### config.mk
export PLATFORM = ihp-sg13g2
export DESIGN_NAME = mc_ctrl
export DESIGN_NICKNAME = d
export VERILOG_FILES = /design/src/rtl/mc_ctrl.sv
export SDC_FILE = /design/constraint.sdc
export NUM_CORES = 1
export LEC_CHECK = 0
export ABC_AREA = 1
export BUFFER_PORTS_ARGS = -buffer_cell sg13g2_buf_1
export CAP_MARGIN = 20
export CORE_MARGIN = 20
export CORE_UTILIZATION = 50
export DETAILED_ROUTE_END_ITERATION = 16
export HOLD_SLACK_MARGIN = 0.03
export PLACE_DENSITY = 0.77
export SLEW_MARGIN = 20
export SYNTH_ARGS = -nofsm -noshare
export SYNTH_HDL_FRONTEND = slang
export SYNTH_SLANG_ARGS = --single-unit
### constraint.sdc
create_clock -name clk -period 3.7 [get_ports clk]
set_input_delay 0.37 -clock clk [delete_from_list [all_inputs] [get_ports clk]]
set_output_delay 0.37 -clock clk [all_outputs]
set_load 0.1 [all_outputs]
### src/rtl/mc_ctrl.sv
// ---------------------------------------------------------------------------
// mc_ctrl -- multi-cycle main controller for the MIPS core.
//
// Moore FSM that sequences fetch, decode, execute, memory and write-back for
// the supported instruction classes. Each instruction issues exactly one
// pc_we pulse, in its final state.
//
// Ports:
//   clk, rst          clock; synchronous active-high reset
//   opcode, funct     IR[31:26], IR[5:0]; sampled only in DECODE
//   zero              ALU result == 0; steers npc_sel in BRANCH
//   state             current FSM state (debug)
//   ir_we, pc_we      IR load, PC load from NPC
//   npc_sel           0 ADD4, 1 OFFSET, 2 JUMP_S, 3 JUMP_L
//   ext_op            0 zero-ext, 1 sign-ext, 2 lui
//   alu_b_sel, alu_op ALU B source (0 rt, 1 imm); 0 add, 1 sub, 2 or
//   grf_we            register-file write
//   grf_a3_sel        0 rd, 1 rt, 2 $31
//   grf_wd_sel        0 ALU, 1 DM, 2 PC_4
//   dm_we             data-memory write
//   instr_cnt         instructions retired since reset (wraps)
// ---------------------------------------------------------------------------
module mc_ctrl #(
    parameter int CNT_W = 32
) (
    input  logic             clk,
    input  logic             rst,
    input  logic [5:0]       opcode,
    input  logic [5:0]       funct,
    input  logic             zero,
    output logic [2:0]       state,
    output logic             ir_we,
    output logic             pc_we,
    output logic [1:0]       npc_sel,
    output logic [1:0]       ext_op,
    output logic             alu_b_sel,
    output logic [1:0]       alu_op,
    output logic             grf_we,
    output logic [1:0]       grf_a3_sel,
    output logic [1:0]       grf_wd_sel,
    output logic             dm_we,
    output logic [CNT_W-1:0] instr_cnt
);

    typedef enum logic [2:0] {
        S_FETCH  = 3'd0,
        S_DECODE = 3'd1,
        S_EXEC   = 3'd2,
        S_MEM    = 3'd3,
        S_WB     = 3'd4,
        S_BRANCH = 3'd5,
        S_JUMP   = 3'd6,
        S_NOP    = 3'd7
    } state_t;

    // R_ALU is split into addu/subu because the ALU op differs.
    typedef enum logic [3:0] {
        C_ADDU, C_SUBU, C_ORI, C_LUI, C_LW, C_SW,
        C_BEQ, C_J, C_JAL, C_JR, C_OTHER
    } cls_t;

    state_t cur_state, nxt_state;
    cls_t   cls_q, cls_dec;

    // Raw strobes before the reset gate.
    logic ir_we_raw, pc_we_raw, grf_we_raw, dm_we_raw;

    // ------------------------------------------------------------------
    // Instruction decode (only consumed in DECODE)
    // ------------------------------------------------------------------
    always_comb begin
        // NOTE: every always_comb output gets a default first so no path
        // leaves it unassigned, which would infer a latch.
        cls_dec = C_OTHER;
        case (opcode)
            6'b000000: begin
                case (funct)
                    6'b100001: cls_dec = C_ADDU;
                    6'b100011: cls_dec = C_SUBU;
                    6'b001000: cls_dec = C_JR;
                    default:   cls_dec = C_OTHER;
                endcase
            end
            6'b001101: cls_dec = C_ORI;
            6'b001111: cls_dec = C_LUI;
            6'b100011: cls_dec = C_LW;
            6'b101011: cls_dec = C_SW;
            6'b000100: cls_dec = C_BEQ;
            6'b000010: cls_dec = C_J;
            6'b000011: cls_dec = C_JAL;
            default:   cls_dec = C_OTHER;
        endcase
    end

    // ------------------------------------------------------------------
    // State and class registers
    // ------------------------------------------------------------------
    always_ff @(posedge clk) begin
        // NOTE: sequential state uses non-blocking assignments so every
        // register samples pre-edge values regardless of block order.
        if (rst) begin
            cur_state <= S_FETCH;
            cls_q     <= C_OTHER;
        end else begin
            cur_state <= nxt_state;
            if (cur_state == S_DECODE) begin
                cls_q <= cls_dec;
            end
        end
    end

    // ------------------------------------------------------------------
    // Next-state logic
    // ------------------------------------------------------------------
    always_comb begin
        nxt_state = S_FETCH;
        case (cur_state)
            S_FETCH: nxt_state = S_DECODE;
            S_DECODE: begin
                // The class register is not loaded yet; steer from the
                // live decode.
                case (cls_dec)
                    C_ADDU, C_SUBU, C_ORI, C_LUI, C_LW, C_SW: nxt_state = S_EXEC;
                    C_BEQ:                                    nxt_state = S_BRANCH;
                    C_J, C_JAL, C_JR:                         nxt_state = S_JUMP;
                    default:                                  nxt_state = S_NOP;
                endcase
            end
            S_EXEC: begin
                if (cls_q == C_LW || cls_q == C_SW) nxt_state = S_MEM;
                else                                nxt_state = S_WB;
            end
            S_MEM: begin
                if (cls_q == C_LW) nxt_state = S_WB;
                else               nxt_state = S_FETCH;
            end
            default: nxt_state = S_FETCH;
        endcase
    end

    // ------------------------------------------------------------------
    // Moore outputs (npc_sel in BRANCH is the only input-dependent one)
    // ------------------------------------------------------------------
    always_comb begin
        ir_we_raw  = 1'b0;
        pc_we_raw  = 1'b0;
        grf_we_raw = 1'b0;
        dm_we_raw  = 1'b0;
        npc_sel    = 2'd0;
        ext_op     = 2'd0;
        alu_b_sel  = 1'b0;
        alu_op     = 2'd0;
        grf_a3_sel = 2'd0;
        grf_wd_sel = 2'd0;

        // ALU controls are held across EXEC/MEM/WB so the datapath result
        // stays stable until it is written. LUI relies on the datapath
        // forcing ALU A to $0.
        if (cur_state == S_EXEC || cur_state == S_MEM || cur_state == S_WB) begin
            case (cls_q)
                C_SUBU: alu_op = 2'd1;
                C_ORI: begin
                    alu_op    = 2'd2;
                    alu_b_sel = 1'b1;
                end
                C_LUI: begin
                    alu_op    = 2'd2;
                    alu_b_sel = 1'b1;
                    ext_op    = 2'd2;
                end
                C_LW, C_SW: begin
                    alu_b_sel = 1'b1;
                    ext_op    = 2'd1;
                end
                default: ;
            endcase
        end

        case (cur_state)
            S_FETCH: ir_we_raw = 1'b1;
            S_MEM: begin
                if (cls_q == C_SW) begin
                    dm_we_raw = 1'b1;
                    pc_we_raw = 1'b1;
                end
            end
            S_WB: begin
                grf_we_raw = 1'b1;
                pc_we_raw  = 1'b1;
                if (cls_q == C_LW) begin
                    grf_a3_sel = 2'd1;
                    grf_wd_sel = 2'd1;
                end else if (cls_q == C_ORI || cls_q == C_LUI) begin
                    grf_a3_sel = 2'd1;
                end
            end
            S_BRANCH: begin
                alu_op    = 2'd1;
                ext_op    = 2'd1;
                pc_we_raw = 1'b1;
                npc_sel   = {1'b0, zero};
            end
            S_JUMP: begin
                pc_we_raw = 1'b1;
                case (cls_q)
                    C_JR:  npc_sel = 2'd3;
                    C_JAL: begin
                        npc_sel    = 2'd2;
                        grf_we_raw = 1'b1;
                        grf_a3_sel = 2'd2;
                        grf_wd_sel = 2'd2;
                    end
                    default: npc_sel = 2'd2;
                endcase
            end
            S_NOP: pc_we_raw = 1'b1;
            default: ;
        endcase
    end

    // Reset aborts the instruction immediately: no write commits on an
    // edge where rst is high.
    assign ir_we  = ir_we_raw  & ~rst;
    assign pc_we  = pc_we_raw  & ~rst;
    assign grf_we = grf_we_raw & ~rst;
    assign dm_we  = dm_we_raw  & ~rst;
    assign state  = cur_state;

    // ------------------------------------------------------------------
    // Retired-instruction counter: one pc_we per instruction
    // ------------------------------------------------------------------
    always_ff @(posedge clk) begin
        if (rst) begin
            instr_cnt <= '0;
        end else if (pc_we) begin
            instr_cnt <= instr_cnt + 1'b1;
        end
    end

endmodule
# ---- After elaboration in Yosys (flattened, before gate mapping)
# Memories as Yosys holds them, arrays and structs flattened.
# Cells that the tools add are included.
dict set report op_classes {
  reduce_logical 10
  muxes 27
  eq_ne 24
  bitwise_logic 5
  addsub 1
}
# operator n
set op_table {}
lappend op_table {{32-bit by 1-bit adder with 32-bit output, second input constant} 1}
lappend op_table {{4-bit case mux with 8 select lines} 1}
lappend op_table {{6-bit == test, second input constant} 4}
lappend op_table {{2-bit case mux with 2 select lines} 5}
lappend op_table {{6-bit by 4-bit == test with 1-bit output, second input constant} 3}
lappend op_table {{3-bit == test, second input constant} 4}
lappend op_table {{6-bit by 2-bit == test with 1-bit output, second input constant} 2}
lappend op_table {{3-bit case mux with 4 select lines} 1}
lappend op_table {{4-bit case mux with 3 select lines} 1}
lappend op_table {{1-bit two-way mux} 10}
lappend op_table {{2-bit two-way mux} 5}
lappend op_table {{4-bit by 2-bit == test with 1-bit output, second input constant} 2}
lappend op_table {{4-bit by 3-bit == test with 1-bit output, second input constant} 2}
lappend op_table {{4-bit == test, second input constant} 2}
lappend op_table {{4-bit OR reduction} 2}
lappend op_table {{3-bit by 2-bit == test with 1-bit output, second input constant} 2}
lappend op_table {{6-bit by 3-bit == test with 1-bit output, second input constant} 1}
lappend op_table {{6-bit logical NOT} 1}
lappend op_table {{3-bit two-way mux} 2}
lappend op_table {{1-bit AND} 4}
lappend op_table {{4-bit by 1-bit == test with 1-bit output, second input constant} 1}
lappend op_table {{1-bit logical OR} 4}
lappend op_table {{1-bit case mux with 2 select lines} 2}
lappend op_table {{2-bit OR reduction} 2}
lappend op_table {{other kinds (3)} 3}
dict set report word_totals {
  mem_bits_ro 48
  n_memories 1
  output_inout_bits 50
  input_bits 15
  register_bits 39
}
# memory words width read_ports rd_ports_with_merged_regs write_ports line
set mem_list {}
lappend mem_list {{(no name shown)} 16 3 1 0 0 122} ;# case (cls_dec)

# ---- Depth between registers and ports, before layout
# Gate-level depths: netlist of the first run.
dict set report logic_depth {
  ltp_word 5
  depth_mapped 12
  depth_no_buf 12
}

# ---- Worst setup path after synthesis of the first run
# Ideal clock, no wire load.
dict set report synth_timing {
  kind {register -> output}
  from {register cur_state[1] (netlist: state[1])}
  to {output port grf_we}
  t_arrival_ps 3636
  path_slack_ps -306
  required_time_ps 3330
  path_stages_with_launch 7
  path_cell_list {dfrbpq_1 -> inv_1 -> nor3_1 -> nand2_1 -> nor3_1 -> nor2_1 -> nor2_1}
}
dict set report synth_via {
  elab_chain_cells 3
  word_cells_on_any_way 4
  cone_classes {eq/ne: 2; mux: 1; bitwise: 1}
}
# item line
set synth_lines {}
lappend synth_lines {{start: declaration} 62} ;# state_t cur_state, nxt_state;
lappend synth_lines {{start signal: assignment} 105} ;# cur_state <= nxt_state;
lappend synth_lines {{3-bit == test} 179} ;# case (cur_state)
lappend synth_lines {{1-bit case mux with 2 select lines (*)} 179}
lappend synth_lines {{1-bit AND (*)} 225} ;# assign grf_we = grf_we_raw & ~rst;
lappend synth_lines {{end: declaration} 38} ;# output logic grf_we,
# Every way passes the cells marked *; elsewhere a longest branch is shown, timed or not.

# ---- Worst setup path after layout of the first run
dict set report layout_timing {
  from {input port rst}
  to {register instr_cnt[31]}
}
dict set report layout_via {
  elab_chain_cells 2
}
# item line
set layout_lines {}
lappend layout_lines {{start: declaration} 27} ;# input logic rst,
lappend layout_lines {{1-bit inverter} 224} ;# assign pc_we = pc_we_raw & ~rst;
lappend layout_lines {{1-bit AND} 224}
lappend layout_lines {{end signal: assignment} 236} ;# instr_cnt <= instr_cnt + 1'b1;
lappend layout_lines {{end: declaration} 42} ;# output logic [CNT_W-1:0] instr_cnt
# Parallel ways exist; a longest one is shown, timed or not.
# A chain may end at the register's enable or synchronous reset.

==> metrics.csv, run 1 <==
metric,value,unit
starting density of the core,53.9,%
largest family of logic cells by synthesized area,simple AND/OR/NAND/NOR gates,
drt first pass iters,4,
VDD IR max,2.76,mV
fin crit share,50.0,%
"CTS clk-pin slew, worst paths",40,ps
Setup crit end kind,register,
post-DR vias/cell,5.28,
CP peak stage delay,260,ps
RSZ-0062 raised after global routing,false,
P&R area growth vs syn,21.9,%
Critical Path Stages,12,
cell area after synthesis,3980,sq um
Worst Skew,4.49,ps
Internal Pwr Total,748,uW
Ports,65,
Buffers on Ports,64,
Die Y,129,um
Tot GR Track Use,6.88,%
simple-gate share of the synthesized area,37.4,%
vias in the first global route,2111,
antenna violations before repair,0,
FF-to-FF path depth,11,
power density cells,217,nW/um^2
Post-CTS Hold Buffers,0,
Max Cap Viol,0,
# placed instances,392,
Clock Power Share,17.0,%
Setup Buffers After CTS,0,
share of layout cells above drive strength 1,5.97,%
root buffer cell,buf_4,
Worst-Skew Late Latency,220,ps
Tapcells,0,
"Data required, critical path",3800,ps
Max Clk Rate,540,MHz
H-tree levels,3,
DP Area,4720,sq um
Synthesis Warnings,1,
# DRC,0,
CTS Sinks,39,
Final Hold Vio Count,0,
Yosys cell types,27,
crit path kind,in -> reg,
Core Area,7380,sq um
critical path's slowest cell,nand4_1,
CTS Buf Count,9,
die width,129,um
clk buf depth,2,
final instance area,4850,sq um
r2r setup slk,2070,ps
CTS tree,built,
RR Endpoint,instr_cnt[31],
first-pass GRT wire length,12700,um
worst hold path depth,2,
TNS Setup,0,ps
"commonest non-fill, non-tap cell in the layout",buf_1,
FF-to-FF Start,state[2],
sequential-to-total area share from yosys stat,48.0,%
Critical Path Start Type,input pin,
Antenna Cells,0,
Worst Hold End,instr_cnt[28],
XOR/XNOR Fraction of Synth Area,0,%
gp weighted congestion,0.521,
initial DRC count,64,
largest net degree at the start of global routing,9,
Synth Register Bits,39,
row count,22,
Max-slew headroom,82.3,%
Post-Synthesis Cells,289,
Crit. Startpoint,rst,
Hold Crit Start,instr_cnt[28],
count of final setup violators,0,
Worst Max-Slew Pin Slew,443,ps
Leak Pwr,167,nW
Resized Gates After CTS,0,
type of the tightest min-delay check,reg -> reg,
outcome,completed,
global route overflow,0,
Post-synth top flop,dfrbpq_1,
Net Switching,305,uW
"Largest delay share family, worst path",simple AND/OR/NAND/NOR gates,
compound-gate portion of the synthesized area,7.71,%
sequential power share,60.4,%
non-filler cells in the finished layout,402,
Syn Area/Cell,13.8,sq um
crit path max fanout,8,
nets@finish,418,
Power Total,1.05,mW
drt wl/cell,19.4,um
most frequent cells in the layout,"70 x buf_1, 47 x nor2_1, 42 x nand2_1",
shortest period the worst path allows,1850,ps
"antenna viol nets, final",0,
post-synthesis mux area share,0,%
Switching Fraction,29.0,%
CP bufs+invs,4,
"Arr. time, crit path",1950,ps
die area,16700,sq um
fin. max-slew vios,0,
pins over their fanout limit,0,
crit-path cells,buf_1 > buf_1 > inv_2 > buf_1 > nand2_1 > a21oi_2 > nand4_1 > nor3_2 > nand3_1 > nand2_1 > nand2_1 > nor2b_1,
Post-DP HPWL,6600,um
routed vias,2123,
final wirelength,7820,um
combinational power share,22.6,%
## routing by layer
layer / GRT usage, % / wire (um)
Metal4: 0 / 145
Metal2: 18.1 / 4370
Metal3: 10.4 / 3300
Metal5: 0 / 0
## flip-flops by register name, indices dropped and copies added (netlist names)
register and flops:
state 3, cls_q 4, instr_cnt 32
## cell usage after synthesis, types with 2 or more instances
library cell,instances,share of area (%)
a21oi_1,22,5.0
and2_1,6,1.4
buf_1,3,0.55
dfrbpq_1,39,48
inv_1,34,4.7
inv_2,2,0.36
nand2_1,42,7.7
nand2_2,2,0.55
nand2b_1,3,0.68
nand3_1,18,4.1
nand4_1,9,2.5
nor2_1,47,8.6
nor2_2,2,0.55
nor2b_1,9,2.1
nor2b_2,2,0.64
nor3_1,27,6.2
nor3_2,3,1.2
nor4_1,2,0.55
o21ai_1,9,2.1
## power by group through the flow
stage	registers [mW]	logic [mW]	clock network, mW
2_1_floorplan	0.683	0.149	0
3_3_place_gp	0.643	0.235	0
3_5_place_dp	0.643	0.237	0
4_1_cts	0.637	0.238	0.184
5_1_grt	0.640	0.260	0.200
6_report	0.636	0.238	0.178
## worst max-delay path by stage
stage	endpoint	slack (ps)
after floorplan	grf_we	160
after global placement	instr_cnt[31]	1740
after detailed placement	instr_cnt[31]	1610
after CTS	pc_we	1830
after global routing	instr_cnt[31]	1660
final	instr_cnt[31]	1850
## worst register-to-register path: cells and delay by family, from the launching register on
kind	cells	stage delay, ps
DFF	1	250
and+or+nand+nor	9	1050
buffers and inverters	1	60
AOI/OAI and AO/OA	1	130
## cells by family after synthesis
family                 count (synthesis)
AND/OR/NAND/NOR                      174
AO/OA/AOI/OAI                         33
buffers and inverters                 42
flip-flops                            39
other                                  1
## area by class of cell
class	instances	area, sq um
Timing Repair Buffer	70	508
Clock inverter	1	5.44
Sequential cell	39	1910
Fill cell	422	2530
Clock buffer	9	131
Multi-Input combinational cell	207	1800
Inverter	37	210
Tie cell	39	283
## stage by stage
step / util [%] / setup WS, ps / hold slack (ps)
final: 65.7 / 1850 / 309
after global placement: 63.9 / 1740 / 291
after detailed placement: 63.9 / 1610 / 300
after floorplan: - / 160 / 317
after CTS: 65.7 / 1830 / 313
after global routing: 65.7 / 1660 / 331
Power figures use the tool's default switching activity.
==> run 2: changes to the inputs <==
==> constraint.sdc (replaced) <==
create_clock -name clk -period 1.8 [get_ports clk]
set_input_delay 0.18 -clock clk [delete_from_list [all_inputs] [get_ports clk]]
set_output_delay 0.18 -clock clk [all_outputs]
set_load 0.1 [all_outputs]
==> run 2 against run 1 <==
  * Via count shrank 1.8%
  * Worst setup slack lost 1600 ps
  * Clock skew is essentially flat
  * Register-to-register slack lost 1900 ps
  * Flip-flop and latch count is the same
  * Critical path type is now reg -> reg
  * Critical endpoint unchanged
  * Largest cell class unchanged
  * Largest power group unchanged
  * Highest routed layer unchanged
==> metrics.csv, run 2 (same netlist as run 1, synthesis figures left out) <==
metric,value,unit,change
shortest period the worst path allows,1580,ps,
die area,16700,sq um,unchanged
routed vias,2084,,-1.8%
"most used cell, CP",nand2_1,,
"Arr. time, crit path",1680,ps,-270 ps
Setup crit end kind,register,,
count of final setup violators,0,,unchanged
Metal2 WL,4600,um,+5.3%
P&R area growth vs syn,24.5,%,
starting density of the core,53.9,%,unchanged
root buffer cell,buf_4,,
global route overflow,0,,unchanged
share of layout cells above drive strength 1,8.09,%,+2.1 points
CTS Buf Count,9,,unchanged
max FFs per register,32,,unchanged
pre-CTS WS,203,ps,-1410 ps
initial DRC count,91,,+42%
Post-DP HPWL,6670,um,+0.97%
Worst Max-Slew Pin Slew,435,ps,-7.45 ps
post-DR vias/cell,5.11,,-3.3%
Critical Path Start Type,register,,
Fillers,416,,-1.4%
multi-input logic area,1820,sq um,+1.0%
sequential power share,58.4,%,-2.0 points
power density cells,454,nW/um^2,+110%
Ports,65,,unchanged
Largest Register,instr_cnt,,
VDD IR max,4.17,mV,+51%
"Largest delay share family, worst path",simple AND/OR/NAND/NOR gates,,
H-tree levels,3,,unchanged
CP bufs+invs,0,,-4
Resized Gates After CTS,0,,unchanged
crit-path cells,nand2_1 > nor3_1 > nor2b_1 > nand4_1 > nor3_2 > nand3_1 > nand2_1 > nand2_1 > nor2b_1,,
nets@finish,418,,unchanged
final core occ,67.1,%,+1.4 points
register area,1920,sq um,+0.29%
Max Cap Viol,0,,unchanged
CTS Sinks,39,,unchanged
crit path max fanout,5,,-3
type of the tightest min-delay check,in -> reg,,
gp weighted congestion,0.507,,-2.7%
crit path kind,reg -> reg,,
Worst Skew,4.71,ps,+0.224 ps
"Data required, critical path",1900,ps,-1900 ps
vias in the first global route,2071,,-1.9%
Max-slew headroom,82.6,%,+0.30 points
final wirelength,7960,um,+1.8%
Tapcells,0,,unchanged
RSZ-0062 raised after global routing,false,,
Metal4 wire length,184,um,+27%
Final Hold Vio Count,0,,unchanged
Internal Pwr Total,1.60,mW,+110%
Worst-Skew Late Latency,220,ps,about the same
critical path's slowest cell,nand4_1,,
"CTS clk-pin slew, worst paths",40,ps,about the same
first-pass GRT wire length,12700,um,+0.39%
CTS tree,built,,
fin crit share,87.9,%,
"commonest non-fill, non-tap cell in the layout",buf_1,,
Max Clk Rate,632,MHz,
Tot GR Track Use,6.96,%,+0.081 points
drt first pass iters,4,,unchanged
Leak Pwr,164,nW,-1.9%
Net Switching,648,uW,+110%
largest net degree at the start of global routing,9,,unchanged
fin. max-slew vios,0,,unchanged
antenna violations before repair,0,,unchanged
Antenna Cells,0,,unchanged
Switching Fraction,28.8,%,-0.14 points
drt wl/cell,19.5,um,+0.34%
most frequent cells in the layout,"74 x buf_1, 46 x nor2_1, 42 x nand2_1",,
"antenna viol nets, final",0,,unchanged
Post-CTS Hold Buffers,0,,unchanged
# DRC,0,,unchanged
Final Worst Setup Slack,218,ps,-1630 ps
die width,129,um,unchanged
row count,22,,unchanged
Die Y,129,um,unchanged
Buffers on Ports,64,,unchanged
Clock Power Share,18.6,%,+1.6 points
CP peak stage delay,300,ps,+40 ps
outcome,completed,,
Setup Buffers After CTS,0,,unchanged
Core Area,7380,sq um,unchanged
clk buf depth,2,,unchanged
combinational power share,23.0,%,+0.4 points
TNS Setup,0,ps,unchanged
Metal3 wire length,3170,um,-3.8%
pins over their fanout limit,0,,unchanged
Hold WS,229,ps,-80.2 ps
## run 2: cell types whose count changed in the layout (fill, tap and decap cells not counted), moves of 2 or more
| cell | change |
|---|---|
| nor3_1 | -2 |
| dfrbpq_1 | -3 |
| dfrbpq_2 | +3 |
| buf_8 | +2 |
| nor3_2 | +2 |
| buf_1 | +4 |
## run 2: layout make-up
cell class,count,share of cell area (%)
clock inverter,1,0.110
tie,39,5.71
sequential,39,38.7
clock buffer,15,3.52
multi-input combinational,207,36.8
inverter,37,4.29
timing repair buffer,70,10.9
## run 2: worst min-delay path: cells and delay by family
kind                   cells  cell delay [ps]
buffers and inverters      1              120
AOI/OAI and AO/OA          1               70
and+or+nand+nor            1               50
## run 2: power groups by stage
stage | clock network, mW | logic (mW) | registers [mW]
3_3_place_gp | 0 | 0.514 | 1.33
2_1_floorplan | 0 | 0.311 | 1.41
6_report | 0.419 | 0.517 | 1.31
5_1_grt | 0.468 | 0.563 | 1.32
4_1_cts | 0.433 | 0.518 | 1.31
3_5_place_dp | 0 | 0.517 | 1.33
## run 2: stage by stage
step	power [mW]	area, sq um	std cells
after floorplan	1.72	4290	327
after global placement	1.84	4770	392
after detailed placement	1.84	4770	392
after CTS	2.26	4950	408
after global routing	2.35	4950	408
final	2.25	4950	408
## run 2: worst paths after layout
kind / startpoint / end / depth (start not counted) / slack (ps)
worst max-delay path: instr_cnt[13] / instr_cnt[31] / 9 / 220
worst min-delay path: rst / cls_q[3] / 3 / 230
worst max register to register: instr_cnt[13] / instr_cnt[31] / 9 / 220
worst min register to register: instr_cnt[22] / instr_cnt[22] / 2 / 310
## run 2: metal layers
metal	global-route usage, %	share of wire [%]	up-vias
Metal1	-	-	1174
Metal2	19.2	58	875
Metal3	9.57	40	35
Metal4	0.315	2.3	0
Metal5	0	0	-
==> run 3: changes to the inputs <==
--- a/config.mk
+++ b/config.mk
@@ -8,11 +8,11 @@
 export ABC_AREA = 1
 export BUFFER_PORTS_ARGS = -buffer_cell sg13g2_buf_1
 export CAP_MARGIN = 20
-export CORE_MARGIN = 20
-export CORE_UTILIZATION = 50
+export CORE_MARGIN = 24
+export CORE_UTILIZATION = 53
 export DETAILED_ROUTE_END_ITERATION = 16
 export HOLD_SLACK_MARGIN = 0.03
-export PLACE_DENSITY = 0.77
+export PLACE_DENSITY = 0.81
 export SLEW_MARGIN = 20
 export SYNTH_ARGS = -nofsm -noshare
 export SYNTH_HDL_FRONTEND = slang
==> run 3 against run 2 <==
  * Critical endpoint is now alu_op[0]
  * Count of clock-buffer cells in the layout stayed put
  * Critical path type is now reg -> out
  * Sequential share of layout area is 0.13 points higher
  * Largest power group unchanged
  * Flip-flop and latch count stayed put
==> metrics.csv, run 3 (same netlist as run 1, synthesis figures left out) <==
metric,value,unit,change
outcome,completed,,
Max Cap Viol,0,,unchanged
power density cells,454,nW/um^2,about the same
initial DRC count,168,,+85%
"commonest non-fill, non-tap cell in the layout",buf_1,,
crit path kind,reg -> out,,
Final Worst Setup Slack,242,ps,+24.2 ps
Core Area,7190,sq um,-2.7%
starting density of the core,55.4,%,+1.5 points
clk buf depth,2,,unchanged
P&R area growth vs syn,24.1,%,
fin. max-slew vios,0,,unchanged
# DRC,0,,unchanged
CTS Sinks,39,,unchanged
Tot GR Track Use,6.36,%,-0.60 points
Tapcells,0,,unchanged
global route overflow,0,,unchanged
routed vias,2165,,+3.9%
"Largest delay share family, worst path",buffers and inverters,,
non-filler cells in the finished layout,409,,+0.25%
type of the tightest min-delay check,in -> reg,,
Worst Max-Slew Pin Slew,438,ps,+2.31 ps
Leak Pwr,154,nW,-6.1%
antenna violations before repair,0,,unchanged
die area,18100,sq um,+8.6%
Worst Skew,6.34,ps,+1.63 ps
worst hold path depth,2,,-1
gp weighted congestion,0.521,,+2.8%
CTS Buf Count,9,,unchanged
drt wl/cell,20.2,um,+3.6%
Post-DP HPWL,6970,um,+4.6%
Worst-Skew Late Latency,230,ps,about the same
share of layout cells above drive strength 1,8.07,%,-0.020 points
shortest period the worst path allows,1560,ps,-24.2 ps
nets@finish,419,,+0.24%
Setup Buffers After CTS,0,,unchanged
post-DR vias/cell,5.29,,+3.6%
RSZ-0062 raised after global routing,false,,
most frequent cells in the layout,"75 x buf_1, 46 x nor2_1, 42 x nand2_1",,
fin crit share,86.5,%,-1.3 points
pre-CTS WS,270,ps,+66.5 ps
row count,22,,unchanged
Die Y,135,um,+4.2%
root buffer cell,buf_4,,
pins over their fanout limit,0,,unchanged
crit-path cells,inv_1 > nand2_1 > nor2_1 > a21oi_1 > o21ai_1 > buf_1,,
CP peak stage delay,370,ps,+70 ps
FF-to-FF path depth,9,,unchanged
VDD IR max,4.54,mV,+8.7%
H-tree levels,3,,unchanged
"Arr. time, crit path",1380,ps,-300 ps
Final Hold Vio Count,0,,unchanged
Hold WS,168,ps,-60.7 ps
Buffers on Ports,64,,unchanged
largest net degree at the start of global routing,9,,unchanged
Max-slew headroom,82.5,%,-0.092 points
"antenna viol nets, final",0,,unchanged
final wirelength,8270,um,+3.9%
"Data required, critical path",1620,ps,-280 ps
Resized Gates After CTS,0,,unchanged
crit path max fanout,5,,unchanged
critical path's slowest cell,buf_1,,
Setup crit end kind,output pin,,
CP bufs+invs,2,,+2
CTS tree,built,,
Critical Path Stages,6,,-3
count of final setup violators,0,,unchanged
"CTS clk-pin slew, worst paths",40,ps,about the same
drt first pass iters,4,,unchanged
max FFs per register,32,,unchanged
Critical Path Start Type,register,,
first-pass GRT wire length,12900,um,+1.2%
Largest Register,instr_cnt,,
Ports,65,,unchanged
Antenna Cells,0,,unchanged
vias in the first global route,2117,,+2.2%
die width,135,um,+4.2%
Max Clk Rate,642,MHz,+1.6%
Post-CTS Hold Buffers,0,,unchanged
# placed instances,393,,+0.26%
final core occ,68.7,%,+1.6 points
TNS Setup,0,ps,unchanged
run 3: cell count changes in the layout (fill, tap and decap cells not counted), sizes merged:
cell / before / now
buf: 85 / 86
run 3: area by class of cell:
| type | count | area [sq um] |
|---|---|---|
| fill | 382 | 2250 |
| sequential | 39 | 1920 |
| multi-input combinational | 207 | 1820 |
| timing repair buffer | 71 | 524 |
| tie | 39 | 283 |
| inverter | 37 | 212 |
| clock buffer | 15 | 174 |
| clock inverter | 1 | 5.44 |
run 3: where the power goes:
part           internal [mW]  total [mW]  switching (mW)
registers               1.26        1.31          0.0510
clock network          0.222       0.426           0.204
logic                  0.101       0.504           0.404
total                   1.58        2.24           0.658
run 3: per-layer routing:
metal	vias to the layer above	wire length (um)	GRT usage, %
Metal3	46	3260	8.91
Metal1	1173	-	-
Metal4	0	177	0
Metal2	946	4830	17.5
Metal5	-	0	0
run 3: stage by stage:
stage          cell area (sq um)  power, mW
2_1_floorplan               4290       1.72
3_3_place_gp                4760       1.82
3_5_place_dp                4760       1.83
4_1_cts                     4940       2.25
5_1_grt                     4940       2.34
6_report                    4940       2.24
run 3: final timing paths:
kind                               startpoint            end  slack, ps
worst max-delay path                 state[0]      alu_op[0]        240
worst min-delay path                      rst   instr_cnt[5]        170
worst max register to register       cls_q[2]  instr_cnt[21]        290
worst min register to register  instr_cnt[19]  instr_cnt[19]        310
